### src/rtl/rf_read_port_arbiter_pkg.sv
// Shared definitions for the register-file read-port arbiter: port ids and default widths.
package rf_arb_pkg;

  typedef enum logic [1:0] {
    PORT_NONE = 2'd0,
    PORT_1    = 2'd1,
    PORT_2    = 2'd2
  } port_id_e;

  localparam int DEF_ADDR_W = 2;
  localparam int DEF_DATA_W = 16;

endpackage

### src/rtl/rf_read_port_arbiter_picker.sv
// Rotated find-first-set: returns the first set bit of req scanning from ptr upward, modulo N.
module rr_priority_picker #(
  parameter int N     = 3,
  parameter int IDX_W = (N > 1) ? $clog2(N) : 1
) (
  input  logic [N-1:0]     req,
  input  logic [IDX_W-1:0] ptr,
  output logic [N-1:0]     grant_oh,
  output logic [IDX_W-1:0] grant_idx,
  output logic             found
);

  int pos;

  always_comb begin
    grant_oh  = '0;
    grant_idx = '0;
    found     = 1'b0;
    pos       = 0;
    for (int k = 0; k < N; k++) begin
      pos = int'(ptr) + k;
      if (pos >= N) pos = pos - N;
      if (!found && req[pos]) begin
        found         = 1'b1;
        grant_oh[pos] = 1'b1;
        grant_idx     = IDX_W'(pos);
      end
    end
  end

endmodule

### src/rtl/rf_read_port_arbiter.sv
// Round-robin arbiter sharing two synchronous register-file read ports among NUM_REQ requesters.
// Optional address merging onto an already-granted port is enabled by defining RF_READ_MERGE_EN.
module rf_read_port_arbiter
  import rf_arb_pkg::*;
#(
  parameter int NUM_REQ = 3,
  parameter int ADDR_W  = DEF_ADDR_W,
  parameter int DATA_W  = DEF_DATA_W
) (
  input  logic                      clk,
  input  logic                      rst_n,
  input  logic                      flush,
  input  logic [NUM_REQ-1:0]        req_valid,
  input  logic [NUM_REQ*ADDR_W-1:0] req_addr,
  output logic [NUM_REQ-1:0]        req_ready,
  output logic                      rf_re_1,
  output logic                      rf_re_2,
  output logic [ADDR_W-1:0]         rf_re_1_sel,
  output logic [ADDR_W-1:0]         rf_re_2_sel,
  input  logic [DATA_W-1:0]         rf_rd_data_1,
  input  logic [DATA_W-1:0]         rf_rd_data_2,
  output logic [NUM_REQ-1:0]        rsp_valid,
  output logic [NUM_REQ*DATA_W-1:0] rsp_data
);

  localparam int IDX_W = $clog2(NUM_REQ);

  logic [IDX_W-1:0]   rr_ptr_reg, rr_ptr_next;
  port_id_e           port_map_reg [NUM_REQ];
  port_id_e           port_map_next [NUM_REQ];

  logic [ADDR_W-1:0]  addr_arr [NUM_REQ];
  logic [NUM_REQ-1:0] cand1, cand2;
  logic [NUM_REQ-1:0] oh1, oh2;
  logic [IDX_W-1:0]   idx1, idx2;
  logic               found1, found2;
  logic [ADDR_W-1:0]  sel1, sel2;
  logic [NUM_REQ-1:0] grant1, grant2;
  logic [IDX_W-1:0]   last_idx;

  generate
    for (genvar gi = 0; gi < NUM_REQ; gi++) begin : g_addr
      assign addr_arr[gi] = req_addr[gi*ADDR_W +: ADDR_W];
    end
  endgenerate

  // Reset and flush both suppress every grant, so they simply empty the candidate set.
  assign cand1 = req_valid & {NUM_REQ{rst_n & ~flush}};

  rr_priority_picker #(.N(NUM_REQ), .IDX_W(IDX_W)) u_pick_1 (
    .req       (cand1),
    .ptr       (rr_ptr_reg),
    .grant_oh  (oh1),
    .grant_idx (idx1),
    .found     (found1)
  );

  assign sel1 = addr_arr[idx1];

`ifdef RF_READ_MERGE_EN
  logic [NUM_REQ-1:0] match1, match2;

  generate
    for (genvar gi = 0; gi < NUM_REQ; gi++) begin : g_match
      assign match1[gi] = (addr_arr[gi] == sel1);
      assign match2[gi] = (addr_arr[gi] == sel2);
    end
  endgenerate

  assign grant1 = cand1 & ({NUM_REQ{found1}} & match1 | oh1);
  assign cand2  = cand1 & ~match1;
  assign grant2 = cand2 & ({NUM_REQ{found2}} & match2 | oh2);
`else
  assign grant1 = oh1;
  assign cand2  = cand1 & ~oh1;
  assign grant2 = oh2;
`endif

  rr_priority_picker #(.N(NUM_REQ), .IDX_W(IDX_W)) u_pick_2 (
    .req       (cand2),
    .ptr       (rr_ptr_reg),
    .grant_oh  (oh2),
    .grant_idx (idx2),
    .found     (found2)
  );

  assign sel2        = addr_arr[idx2];
  assign req_ready   = grant1 | grant2;
  assign rf_re_1     = found1;
  assign rf_re_2     = found2;
  assign rf_re_1_sel = found1 ? sel1 : '0;
  assign rf_re_2_sel = found2 ? sel2 : '0;

  // Only the port owners advance the pointer; merged requesters ride along.
  assign last_idx = found2 ? idx2 : idx1;

  always_comb begin
    rr_ptr_next = rr_ptr_reg;
    if (found1) begin
      rr_ptr_next = (last_idx == IDX_W'(NUM_REQ - 1)) ? '0 : last_idx + 1'b1;
    end
  end

  always_ff @(posedge clk or negedge rst_n) begin
    if (!rst_n) begin
      rr_ptr_reg <= '0;
    end else begin
      rr_ptr_reg <= rr_ptr_next;
    end
  end

  generate
    for (genvar gi = 0; gi < NUM_REQ; gi++) begin : g_port_map
      assign port_map_next[gi] = grant1[gi] ? PORT_1 :
                                 grant2[gi] ? PORT_2 : PORT_NONE;

      always_ff @(posedge clk or negedge rst_n) begin
        if (!rst_n) begin
          port_map_reg[gi] <= PORT_NONE;
        end else begin
          port_map_reg[gi] <= port_map_next[gi];
        end
      end

      assign rsp_valid[gi] = (port_map_reg[gi] != PORT_NONE) & ~flush;
      assign rsp_data[gi*DATA_W +: DATA_W] =
          !rsp_valid[gi]               ? '0 :
          (port_map_reg[gi] == PORT_1) ? rf_rd_data_1 : rf_rd_data_2;
    end
  endgenerate

endmodule

### config.mk
export PLATFORM = asap7
export DESIGN_NAME = rf_read_port_arbiter
export DESIGN_NICKNAME = d
export VERILOG_FILES = /design/src/rtl/rf_read_port_arbiter_pkg.sv /design/src/rtl/rf_read_port_arbiter_picker.sv /design/src/rtl/rf_read_port_arbiter.sv
export SDC_FILE = /design/constraint.sdc
export NUM_CORES = 1
export LEC_CHECK = 0
export ABC_CLOCK_PERIOD_IN_PS = 260
export BUFFER_PORTS_ARGS = -buffer_cell BUFx2_ASAP7_75t_R
export CORE_MARGIN = 1.5
export CORE_UTILIZATION = 51
export CORNER = BC
export CTS_CLUSTER_SIZE = 14
export DETAILED_ROUTE_END_ITERATION = 8
export GPL_TIMING_DRIVEN = 0
export MAX_ROUTING_LAYER = M5
export PLACE_DENSITY = 0.94
export SLEW_MARGIN = 30
export SYNTH_ARGS = -nofsm -noshare
export SYNTH_HDL_FRONTEND = slang
export SYNTH_SLANG_ARGS = --single-unit
### constraint.sdc
# times in ps, capacitances in fF
create_clock -name clk -period 260 [get_ports clk]
set_input_delay 0 -clock clk [delete_from_list [all_inputs] [get_ports clk]]
set_output_delay 0 -clock clk [all_outputs]
set_load 10 [all_outputs]
# Word level (Yosys, flattened, before mapping)
# Index checks and enable logic that the tools add are counted.
[word_totals] register_bits=8 in_bits=44 out_inout_bits=60 word_cells=121
[op_classes] add_sub_neg=6 order_cmp=11 eq_ne=4 n_mux=67 bitwise_logic=15 n_reduce_logical=14
[op_table] cell=">= comparator 32 x 1 -> 1 bit, second input constant" n=3
[op_table] cell="less-than comparator 32 x 4 -> 1 bit, second input constant" n=3
[op_table] cell="2-to-1 mux 16 bit" n=6
[op_table] cell="2-to-1 mux 32 bit" n=3
[op_table] cell=">= comparator 32 x 3 -> 1 bit, second input constant" n=2
[op_table] cell="subtractor 32 x 3 -> 32 bit, second input constant" n=2
[op_table] cell="2-to-1 mux 2 bit" n=20
[op_table] cell="2-to-1 mux 1 bit" n=21
[op_table] cell="2-to-1 mux 3 bit" n=6
[op_table] cell="bitwise OR 3 bit" n=5
[op_table] cell="binary-select mux 1 bit (select 2 bit)" n=6
[op_table] cell="binary-select mux 2 bit (select 2 bit)" n=2
[op_table] cell="logical AND 1 bit" n=7
[op_table] cell="AND 3 bit" n=2
[op_table] cell="demux 1 bit (select 2 bit)" n=3
[op_table] cell="== test 2 x 1 -> 1 bit, second input constant" n=3
[op_table] cell=">= comparator 3 bit, second input constant" n=2
[op_table] cell="inverter 2 -> 3 bit" n=2
[op_table] cell="nonzero test 2 bit" n=3
[op_table] cell="AND 1 bit" n=4
[op_table] cell="logical NOT 1 bit" n=4
[op_table] cell="adder 2 x 1 -> 3 bit, second input constant" n=1
[op_table] cell="adder 2 x 2 -> 3 bit, second input constant" n=1
[op_table] cell="inverter 3 bit" n=1
[op_table] cell="5 further kinds" n=5

# Longest topological paths before layout
# Gate-level depths: netlist of run 1.
[logic_depth] word_depth=30 ltp_mapped=8 ltp_nobuf=6

# Cells and area by module
# A second synthesis of run 1 with hierarchy kept.
[unflattened] hier_cells=270 hier_area_um2=31.026
[modules_own_cells] mod="rf_read_port_arbiter" instances=1 cells_each=240 area_each_um2=28.169 seq_area_each_um2=3.033
[modules_own_cells] mod="rr_priority_picker" instances=2 cells_each=15 area_each_um2=1.429 seq_area_each_um2=0.000

# Least setup slack after synthesis of run 1
# OpenSTA, ideal clock, no wires.
[synth_path] path_type="register to output" startpoint="register rr_ptr_reg[0]" endpoint="output port rf_re_1_sel[0]" arrival_time_ps=174.8 required_ps=260.0 slack_ps=85.2 path_stages_with_launch=7 n_path_buf=0 cell_sequence="DFFASRHQNx1 -> INVx2 -> NAND2x1 -> AO21x1 -> AO21x1 -> OA21x2 -> OA21x2"
[synth_via] elab_chain_cells=17 word_cells_on_any_way=35 classes_between="5 x add/sub; 3 x order compare; 22 x mux; 1 x bitwise; 4 x reduce/logical"
[synth_lines] item="start, declared" line_no="rf_read_port_arbiter.sv:28" source="logic [IDX_W-1:0] rr_ptr_reg, rr_ptr_next;"
[synth_lines] item="start signal, assigned" line_no="rf_read_port_arbiter.sv:108" source="rr_ptr_reg <= rr_ptr_next;"
[synth_lines] item="branches (longest 16 deep; another with subtractor 32 x 3 -> 32 bit)"
[synth_lines] item="2-to-1 mux 2 bit (*)" line_no="rf_read_port_arbiter.sv:91" source="assign rf_re_1_sel = found1 ? sel1 : '0;"
[synth_lines] item="end, declared" line_no="rf_read_port_arbiter.sv:18" source="output logic [ADDR_W-1:0] rf_re_1_sel,"
# Mark *: on every way between the ends. The select of a mux whose other input is x is not followed.

# Worst setup path in the final report of run 1
[layout_path] startpoint="register rr_ptr_reg[0]" endpoint="output port rf_re_1_sel[1]"
# The elaborated chain is that of the path after synthesis.

==> results of run 1 <==
==> worst min-delay path: cells and delay by family <==
| kind | cells | cell delay, ps |
|---|---|---|
| buf+inv | 2 | 26 |
| compound gates | 1 | 15 |
==> power groups by stage <==
stage	clock network (mW)	logic, mW	registers, mW
floorplan	0	0.168	0.0421
global placement	0	0.213	0.0424
detailed placement	0	0.214	0.0425
CTS	0.0311	0.218	0.0418
global route	0.0330	0.225	0.0419
finish	0.0311	0.219	0.0418
==> layout make-up <==
cell class / instances / area [µm²] / area share (%)
Buffer: 23 / 2.00 / 5.78
Inverter: 17 / 0.875 / 2.53
Tie cell: 8 / 0.350 / 1.01
Multi-Input combinational cell: 205 / 18.9 / 54.7
Tap cell: 50 / 1.46 / 4.22
Timing Repair Buffer: 106 / 7.73 / 22.4
Sequential cell: 8 / 3.03 / 8.78
Clock buffer: 3 / 0.219 / 0.633
==> routing by layer <==
layer	GRT usage [%]	vias to the layer above	part of all wire, %
M7	-	-	0
M3	18.5	288	45
M6	-	0	0
M1	-	1096	-
M4	2.78	47	13
M2	21.5	1389	38
M5	2.32	0	4.3
==> cells by family after synthesis <==
kind of cell,count (synthesis)
compound gates,81
xor+xnor,1
buf+inv,40
flops,8
other cells,1
simple gates,123
==> layout by cell type (no fill, tap or decap), types with 2 or more instances in the layout <==
cell type    netlist  layout
BUFx2             17     126
OA211x2            4       4
AND2x2            51      51
BUFx6f             3       3
INVx1             10      10
OA21x2            12      12
INVx3              2       2
AND3x1            53      53
BUFx4f             2       2
NAND2x1            6       6
DFFASRHQNx1        8       8
AO32x1             2       2
AO21x1            58      58
TIEHIx1            1       8
NOR2x1             5       5
OR3x1              3       3
OAI21x1            3       3
INVx2              5       5
==> repair_timing <==
| item | in CTS | in global routing |
|---|---|---|
| endpoints found under the hold margin | 10 | 0 |
| hold buffers | 6 | 0 |
| gates resized for setup | 0 | 0 |
==> worst paths after layout <==
path / from / depth (start not counted) / slack, ps / end
max reg2reg: rr_ptr_reg[0]$_DFFE_PN0P_ / 5 / 97 / port_map_reg[0]$_DFF_PN0_
min: req_valid[1] / 3 / 2 / rr_ptr_reg[1]$_DFFE_PN0P_
max in group asynchronous: rst_n / 4 / 234 / port_map_reg[1]$_DFF_PN0_
max: rr_ptr_reg[0]$_DFFE_PN0P_ / 7 / 29 / rf_re_1_sel[1]
min reg2reg: rr_ptr_reg[1]$_DFFE_PN0P_ / 3 / 69 / rr_ptr_reg[1]$_DFFE_PN0P_
min in group asynchronous: rst_n / 4 / 11 / rr_ptr_reg[0]$_DFFE_PN0P_
==> stage by stage <==
stage | cell area [µm²] | utilization [%]
after floorplan | 25.1 | -
after global placement | 33.9 | 72.6
after detailed placement | 33.9 | 72.6
after CTS | 34.5 | 74.0
after global routing | 34.5 | 74.0
final | 34.5 | 74.0
==> out/metrics.csv, run 1 <==
metric,value,unit
swShare,51.5,%
crit_buf_inv,2,
first_iter_violations,40,
maxSlewViolCount,0,
yosysSeqAreaShare,12.2,%
place.gp.congestion,0.634,
synth_comb_area_leader,simple AND/OR/NAND/NOR gates,
power_switching,0.150,mW
hp-class,in -> reg,
nFillCells,299,
clockRootBuffer,BUFx2,
yosys_warnings,1,
yosysMostFrequentCell,AO21x1,
dp_hpwl,655,µm
h-tree-depth,1,
synth_top_area_share,20.4,%
fin_ws,28.8,ps
die_h,9.98,µm
crit_fanout,6,
avgSynthCellArea,0.0978,µm²
row_count,25,
crit_type,reg -> out,
placeableCoreArea,46.7,µm²
grt_max_degree,11,
cp-end-kind,output port,
hold_violations,0,
yosys_register_bits,8,
cp_data_arrival_time,231,ps
start_util,53.2,%
dr_total_vias,2820,
antenna_left,0,
ys.flop_type,DFFASRHQNx1,
place_ws,62.6,ps
drt-wirelength-per-cell,1.93,µm
total_power,0.292,mW
p_clk_share,10.7,%
cp_top_family,compound AO/OA/AOI/OAI gates,
drv_cap,0,
dp_cells,411,
die-width,9.98,µm
yosys.area_share.simple,44.3,%
clock_path_buffers,2,
drive_gt1_share,57.3,%
m3WireLength,364,µm
grt_pass1_vias,2491,
ioPinCount,104,
path_cells,INVx2 -> NAND2x1 -> AO21x1 -> AO21x1 -> OA21x2 -> OA21x2 -> BUFx2,
grt.overflow.total,0,
powerDensity,8450,nW/µm²
cts.clk_slew.worst_paths,12,ps
drt-total-wl,810,µm
setup_viol_count_final,0,
max_freq,4330,MHz
first_pass_iters,2,
grt_pass1_wl,1.23,mm
status,finished clean,
diodes,0,
yosysTopAreaCell,AO21x1,
cts.sinks,8,
wl_m4,103,µm
grtUsageTotal,12.1,%
slew_headroom,86.3,%
holdWs,2.18,ps
worst_pin_slew,43.9,ps
synthTopCellsByCount,"58 x AO21x1, 53 x AND3x1, 51 x AND2x2",
tns,0,ps
cts_tree,done,
finClkSkew,2.18,ps
synthCells,254,
cts_setup_buffers,0,
pwr-share-seq,14.3,%
synth_area_leaders,"AO21x1 20%, AND3x1 19%, AND2x2 18%, DFFASRHQNx1 12%, BUFx2 5.0%",
dieArea,99.5,µm²
route.layer.m2.wl,306,µm
viasPerCell,6.71,
combPwrFrac,75.0,%
power.leakage,25.3,nW
required,260,ps
synth-compound-area-share,31.1,%
cp_slowest_cell,DFFASRHQNx1,
synth_xor_area_share,0.646,%
area_growth,39.1,%
cts_made_buffers,3,
period_needed,231,ps
largest_register_ffs,6,
synth_fa_ha_area_share,0,%
async_reset_ff_share,100,%
yosysUniqueCellTypes,27,
numPortBuffers,100,
fin_cells,420,
rsz0062_at_grt,false,
internal-power,0.142,mW
ir_drop,0.00246,V
cp-start-kind,flop,
clkLatencyLatePin,28,ps
critPathMaxStageDelay,54,ps
fin_nets,416,
netlist_area,24.8,µm²
drc,0,
final.period_utilization,88.9,%
Note: power is estimated with default switching activity, not from simulation.
==> run 2: changes to the inputs <==
--- a/config.mk
+++ b/config.mk
@@ -8,14 +8,17 @@
 export ABC_CLOCK_PERIOD_IN_PS = 260
 export BUFFER_PORTS_ARGS = -buffer_cell BUFx2_ASAP7_75t_R
 export CORE_MARGIN = 1.5
-export CORE_UTILIZATION = 51
+export CORE_UTILIZATION = 54
 export CORNER = BC
 export CTS_CLUSTER_SIZE = 14
 export DETAILED_ROUTE_END_ITERATION = 8
 export GPL_TIMING_DRIVEN = 0
 export MAX_ROUTING_LAYER = M5
 export PLACE_DENSITY = 0.94
+export REMOVE_ABC_BUFFERS = 1
 export SLEW_MARGIN = 30
 export SYNTH_ARGS = -nofsm -noshare
 export SYNTH_HDL_FRONTEND = slang
+export SYNTH_HIERARCHICAL = 1
+export SYNTH_MINIMUM_KEEP_SIZE = 0
 export SYNTH_SLANG_ARGS = --single-unit
==> out/metrics.csv, run 2 <==
metric,value,unit,change
drt-wirelength-per-cell,1.98,µm,+2.8%
die_h,10.6,µm,+6.0%
numPortBuffers,103,,+3.0%
cts_made_buffers,3,,unchanged
diodes,0,,unchanged
viasPerCell,6.65,,-1.0%
drc,0,,unchanged
cp-end-kind,output port,,
fin_nets,437,,+5.0%
area_growth,31.2,%,
fin_cells,445,,+6.0%
fin_ws,-18.8,ps,-47.6 ps
grt.overflow.total,0,,unchanged
pwr-share-seq,14.9,%,+0.6 points
first_pass_iters,4,,+2
crit_buf_inv,5,,+3
placeableCoreArea,55.1,µm²,+18%
yosys_register_bits,8,,unchanged
yosysSeqAreaShare,9.77,%,-2.4 points
dr_total_vias,2958,,+4.9%
total_power,0.296,mW,+1.5%
place.gp.congestion,0.580,,-8.5%
grt_pass1_vias,2913,,+17%
drv_cap,0,,unchanged
dp_cells,416,,+1.2%
clock_path_buffers,2,,unchanged
cp_top_family,compound AO/OA/AOI/OAI gates,,
crit_fanout,5,,-1
powerDensity,7280,nW/µm²,-14%
period_needed,279,ps,+47.6 ps
swShare,53.3,%,+1.8 points
clockRootBuffer,BUFx2,,
h-tree-depth,1,,unchanged
cts.clk_slew.worst_paths,11,ps,about the same
crit_type,reg -> out,,
cts_tree,done,,
netlist_area,31.0,µm²,+25%
cp-start-kind,flop,,
largest_register_ffs,6,,unchanged
antenna_left,0,,unchanged
start_util,56.3,%,+3.1 points
die-width,10.6,µm,+6.0%
grt_pass1_wl,1.37,mm,+11%
yosysTopAreaCell,OAI22x1,,
clkLatencyLatePin,27,ps,about the same
max_freq,3590,MHz,-17%
layout_common_cells,"106 x BUFx2, 32 x OAI22x1, 30 x AND2x2",,
path_cells,INVx2 -> INVx2 -> AO21x1 -> AOI221x1 -> INVx1 -> AND2x2 -> INVx2 -> AO22x1 -> OA21x2 -> AND2x2 -> AO21x1 -> OA211x2 -> BUFx6f,,
cp_slowest_cell,DFFASRHQNx1,,
avgSynthCellArea,0.115,µm²,+18%
nFillCells,262,,-12%
hp-class,in -> async,,
ioPinCount,104,,unchanged
violations,setup timing,,
ys.flop_type,DFFASRHQNx1,,
combPwrFrac,74.8,%,-0.2 points
critPathMaxStageDelay,42,ps,-12 ps
required,260,ps,about the same
synthTopCellsByCount,"32 x OAI22x1, 31 x AND2x2, 29 x INVx1",,
cp_data_arrival_time,279,ps,+48 ps
power_switching,0.158,mW,+5.1%
first_iter_violations,51,,+28%
synth_top_area_share,15.0,%,-5.4 points
final.period_utilization,107,%,+18 points
synthCells,270,,+6.3%
holdWs,7.94,ps,+5.76 ps
yosysMostFrequentCell,OAI22x1,,
place_ws,-66.9,ps,-129 ps
setup_viol_count_final,2,,+2
synth_area_leaders,"OAI22x1 15%, AND2x4 13%, DFFASRHQNx1 9.8%, AND2x2 8.7%, OA21x2 6.9%",,
layout_commonest_cell,BUFx2,,
internal-power,0.138,mW,-2.3%
hold_violations,0,,unchanged
finClkSkew,0.666,ps,-1.51 ps
p_clk_share,10.3,%,-0.4 points
crit_top_cell,INVx2,,
cts.sinks,8,,unchanged
ir_drop,0.00190,V,-23%
row_count,27,,+8.0%
rsz0062_at_grt,true,,
dieArea,112,µm²,+12%
async_reset_ff_share,100,%,unchanged
yosysUniqueCellTypes,29,,+7.4%
power.leakage,29.9,nW,+18%
worst_pin_slew,150,ps,+106 ps
drive_gt1_share,63.2,%,+5.9 points
slew_headroom,53.1,%,-33 points
grtUsageTotal,12.3,%,+0.10 points
yosys_warnings,34,,+33
r2r_slack,8,ps,-89 ps
maxSlewViolCount,0,,unchanged
grt_max_degree,27,,+16
utilization,73.9,%,-0.17 points
drt-total-wl,882,µm,+8.9%
status,"finished, violations left",,
dp_hpwl,648,µm,-1.1%
## run 2: cell types whose count changed in the layout (fill, tap and decap cells not counted), moves of 20 or more
| cell | before | now |
|---|---|---|
| AO21x1 | 58 | 10 |
| OAI22x1 | 0 | 32 |
| AND3x1 | 53 | 24 |
| AND2x4 | 0 | 28 |
| AND2x2 | 51 | 30 |
| BUFx3 | 1 | 22 |
| BUFx2 | 126 | 106 |
## run 2: final cells by class
cell class / instances / area (µm²) / share of cell area (%)
Clock buffer: 3 / 0.219 / 0.537
Inverter: 38 / 2.03 / 4.98
Multi-Input combinational cell: 198 / 22.5 / 55.3
Sequential cell: 8 / 3.03 / 7.45
Tap cell: 54 / 1.57 / 3.87
Tie cell: 8 / 0.350 / 0.860
Timing Repair Buffer: 135 / 10.9 / 26.8
Timing Repair inverter: 1 / 0.0875 / 0.215
## run 2: final timing paths
| kind | startpoint | end | depth (start not counted) |
|---|---|---|---|
| max | rr_ptr_reg[0]$_DFFE_PN0P_ | rf_re_2_sel[1] | 13 |
| min | rst_n | port_map_reg[5]$_DFF_PN0_ | 4 |
| max reg2reg | rr_ptr_reg[0]$_DFFE_PN0P_ | port_map_reg[3]$_DFF_PN0_ | 16 |
| min reg2reg | rr_ptr_reg[0]$_DFFE_PN0P_ | rr_ptr_reg[0]$_DFFE_PN0P_ | 2 |
| max in group asynchronous | rst_n | port_map_reg[2]$_DFF_PN0_ | 4 |
| min in group clk | req_valid[0] | port_map_reg[4]$_DFF_PN0_ | 5 |
## run 2: cells by family after synthesis
family	Yosys count	synth area share (%)
AND/OR/NAND/NOR	121	41.2
other	1	0.141
flip-flops	8	9.77
buffers and inverters	63	17.7
AO/OA/AOI/OAI	77	31.3
## run 2: metrics by stage
stage | setup TNS (ps) | area (µm²)
2_1_floorplan | -42.6 | 27.7
3_3_place_gp | -482 | 36.8
3_5_place_dp | -338 | 37.8
4_1_cts | -28.8 | 40.7
5_1_grt | -49.2 | 40.7
6_report | -37.0 | 40.7
## run 2: repair_timing
action	4_1_cts	5_1_grt
gates resized for setup	15	4
pin swaps	8	5
endpoints found under the setup margin	7	4
setup buffers	23	2
hold buffers	3	0
cloned	1	0
endpoints found under the hold margin	8	0
## run 2: layer usage
metal,routed length (µm),vias up,GRT usage (%)
M1,-,1135,-
M2,305,1563,19.0
M3,429,217,20.3
M4,92,43,1.92
M5,54,0,4.09
M6,0,0,-
M7,0,-,-
## run 2: power groups by stage
stage | clock network (mW) | logic [mW] | registers (mW)
floorplan | 0 | 0.147 | 0.0500
global placement | 0 | 0.192 | 0.0519
detailed placement | 0 | 0.202 | 0.0442
CTS | 0.0304 | 0.220 | 0.0440
global route | 0.0322 | 0.228 | 0.0444
finish | 0.0304 | 0.222 | 0.0441
## run 2: tightest hold or removal path, delay by kind of cell
kind	cells	cell delay, ps
buffers and inverters	4	58
==> run 3: changes to the inputs <==
--- a/config.mk
+++ b/config.mk
@@ -5,16 +5,16 @@
 export SDC_FILE = /design/constraint.sdc
 export NUM_CORES = 1
 export LEC_CHECK = 0
-export ABC_CLOCK_PERIOD_IN_PS = 260
+export ABC_CLOCK_PERIOD_IN_PS = 310
 export BUFFER_PORTS_ARGS = -buffer_cell BUFx2_ASAP7_75t_R
 export CORE_MARGIN = 1.5
-export CORE_UTILIZATION = 54
+export CORE_UTILIZATION = 50
 export CORNER = BC
 export CTS_CLUSTER_SIZE = 14
 export DETAILED_ROUTE_END_ITERATION = 8
 export GPL_TIMING_DRIVEN = 0
 export MAX_ROUTING_LAYER = M5
-export PLACE_DENSITY = 0.94
+export PLACE_DENSITY = 0.89
 export REMOVE_ABC_BUFFERS = 1
 export SLEW_MARGIN = 30
 export SYNTH_ARGS = -nofsm -noshare
==> constraint.sdc (replaced) <==
# times in ps, capacitances in fF
create_clock -name clk -period 310 [get_ports clk]
set_input_delay 0 -clock clk [delete_from_list [all_inputs] [get_ports clk]]
set_output_delay 0 -clock clk [all_outputs]
set_load 10 [all_outputs]
==> out/metrics.csv, run 3 (synthesized netlist as in run 2, its figures left out) <==
metric,value,unit,change
hold_end,port_map_reg[4]$_DFF_PN0_,,
crit_fanout,9,,+4
grt.overflow.total,0,,unchanged
cts_made_buffers,3,,unchanged
drive_gt1_share,60.8,%,-2.4 points
fin_nets,416,,-4.8%
clkLatencyLatePin,27,ps,about the same
hold_violations,0,,unchanged
dp_hpwl,632,µm,-2.5%
clockRootBuffer,BUFx2,,
grt_pass1_vias,2582,,-11%
setup_viol_count_final,0,,-2
viasPerCell,6.60,,-0.73%
power.leakage,27.3,nW,-8.4%
dieArea,118,µm²,+5.7%
die-width,10.9,µm,+2.8%
cp_data_arrival_time,297,ps,+18 ps
numPortBuffers,103,,unchanged
powerDensity,6050,nW/µm²,-17%
place.gp.congestion,0.582,,+0.24%
worst-path-stages,12,,-1
r2r_slack,56,ps,+48 ps
ioPinCount,104,,unchanged
period_needed,297,ps,
stdcell_area,38.7,µm²,-5.1%
utilization,65.3,%,-8.6 points
hp-start,req_valid[0],,
dr_total_vias,2811,,-5.0%
cts_tree,done,,
area_growth,24.6,%,
drv_cap,0,,unchanged
required,310,ps,+50 ps
drc,0,,unchanged
antenna_left,0,,unchanged
cp_top_family,compound AO/OA/AOI/OAI gates,,
max_freq,3370,MHz,
critPathMaxStageDelay,42,ps,about the same
hp-class,in -> reg,,
placeableCoreArea,59.2,µm²,+7.4%
reg2reg_from,rr_ptr_reg[0]$_DFFE_PN0P_,,
worst_pin_slew,149,ps,-0.978 ps
h-tree-depth,1,,unchanged
clock_path_buffers,2,,unchanged
crit_type,reg -> out,,
final.period_utilization,95.7,%,
drt-total-wl,773,µm,-12%
maxSlewViolCount,0,,unchanged
crit_buf_inv,5,,unchanged
slew_headroom,53.4,%,+0.31 points
rsz0062_at_grt,false,,
cp-end-kind,output port,,
drt-wirelength-per-cell,1.81,µm,-8.4%
grt_max_degree,53,,+96%
diodes,0,,unchanged
layout_common_cells,"109 x BUFx2, 32 x OAI22x1, 31 x AND2x2",,
total_power,0.234,mW,-21%
row_count,28,,+3.7%
die_h,10.9,µm,+2.8%
nFillCells,322,,+23%
finClkSkew,1.07,ps,+0.401 ps
cts.sinks,8,,unchanged
first_iter_violations,47,,-7.8%
start_util,52.4,%,-3.9 points
place_ws,-18.4,ps,+48.5 ps
crit_top_cell,INVx1,,
ff2ff_path_depth,12,,-4
first_pass_iters,2,,-2
cts.clk_slew.worst_paths,11,ps,about the same
cp-start-kind,flop,,
worstReg2RegEnd,rr_ptr_reg[0]$_DFFE_PN0P_,,
layout_commonest_cell,BUFx2,,
holdWs,8.22,ps,+0.276 ps
hold_path_depth,4,,
grtUsageTotal,9.95,%,-2.3 points
largest_register_ffs,6,,unchanged
fin_ws,13.4,ps,+32.2 ps
dpl_cell_area,38.0,µm²,+0.31%
path_cells,INVx2 -> INVx1 -> AND3x1 -> OA21x2 -> INVx1 -> AND2x2 -> AO21x1 -> AOI221x1 -> INVx1 -> AO21x1 -> OA211x2 -> BUFx2,,
ir_drop,0.00134,V,-29%
status,finished clean,,
grt_pass1_wl,1.22,mm,-11%
cp_slowest_cell,DFFASRHQNx1,,
-- run 3: changes by cell type in the layout (fill, tap and decap cells not counted), sizes merged --
cell  before  now
INV       39   38
BUF      138  118
-- run 3: worst max-delay path by stage --
stage,startpoint,endpoint,slack (ps)
3_5_place_dp,flush,rf_re_2_sel[1],-18
4_1_cts,flush,rf_re_2_sel[1],0.5
2_1_floorplan,flush,rr_ptr_reg[1]$_DFFE_PN0P_,38
5_1_grt,rr_ptr_reg[1]$_DFFE_PN0P_,rf_re_2_sel[0],3
6_report,rr_ptr_reg[1]$_DFFE_PN0P_,rf_re_2_sel[1],13
3_3_place_gp,flush,rf_re_2_sel[1],-15
-- run 3: per-layer routing --
metal / up-vias / global-route usage (%) / wire [µm]
M2: 1470 / 18.6 / 309
M4: 32 / 2.39 / 92
M7: - / - / 0
M1: 1093 / - / -
M6: 0 / - / 0
M3: 216 / 13.5 / 330
M5: 0 / 2.92 / 41
-- run 3: layout make-up --
class	count	area, µm²	share of cell area, %
sequential	8	3.03	7.85
multi-input combinational	198	22.5	58.1
tap	56	1.63	4.22
tie	8	0.350	0.905
timing repair buffer	115	8.98	23.2
clock buffer	3	0.219	0.566
inverter	38	1.97	5.09
-- run 3: what timing repair did --
action / CTS / global route
endpoints found under the setup margin: 2 / 2
cloned: 0 / 0
hold buffers: 3 / 0
resized for setup: 1 / 4
setup buffers: 1 / 1
endpoints found under the hold margin: 8 / 0
-- run 3: worst register-to-register path, stage delays in order (launching register included) --
cell and delay (ps):
DFFASRHQNx1 43, INVx2 15, INVx2 12, AND3x1 20
AOI211x1 12, INVx1 13, AND2x2 21, INVx2 7
AO22x1 19, OA21x2 21, INVx1 17, AND3x1 23
AO221x1 20
-- run 3: per-stage QoR --
step,instances,TNS (ps)
finish,426,0
global route,426,0
CTS,425,0
detailed placement,418,-60.7
global placement,411,-43.3
floorplan,252,0
-- run 3: power breakdown --
part	switching (mW)	leakage, nW	internal, mW
clock network	0.0126	0.130	0.0129
logic	0.107	26.4	0.0638
registers	0.00752	0.846	0.0295
total	0.128	27.3	0.106
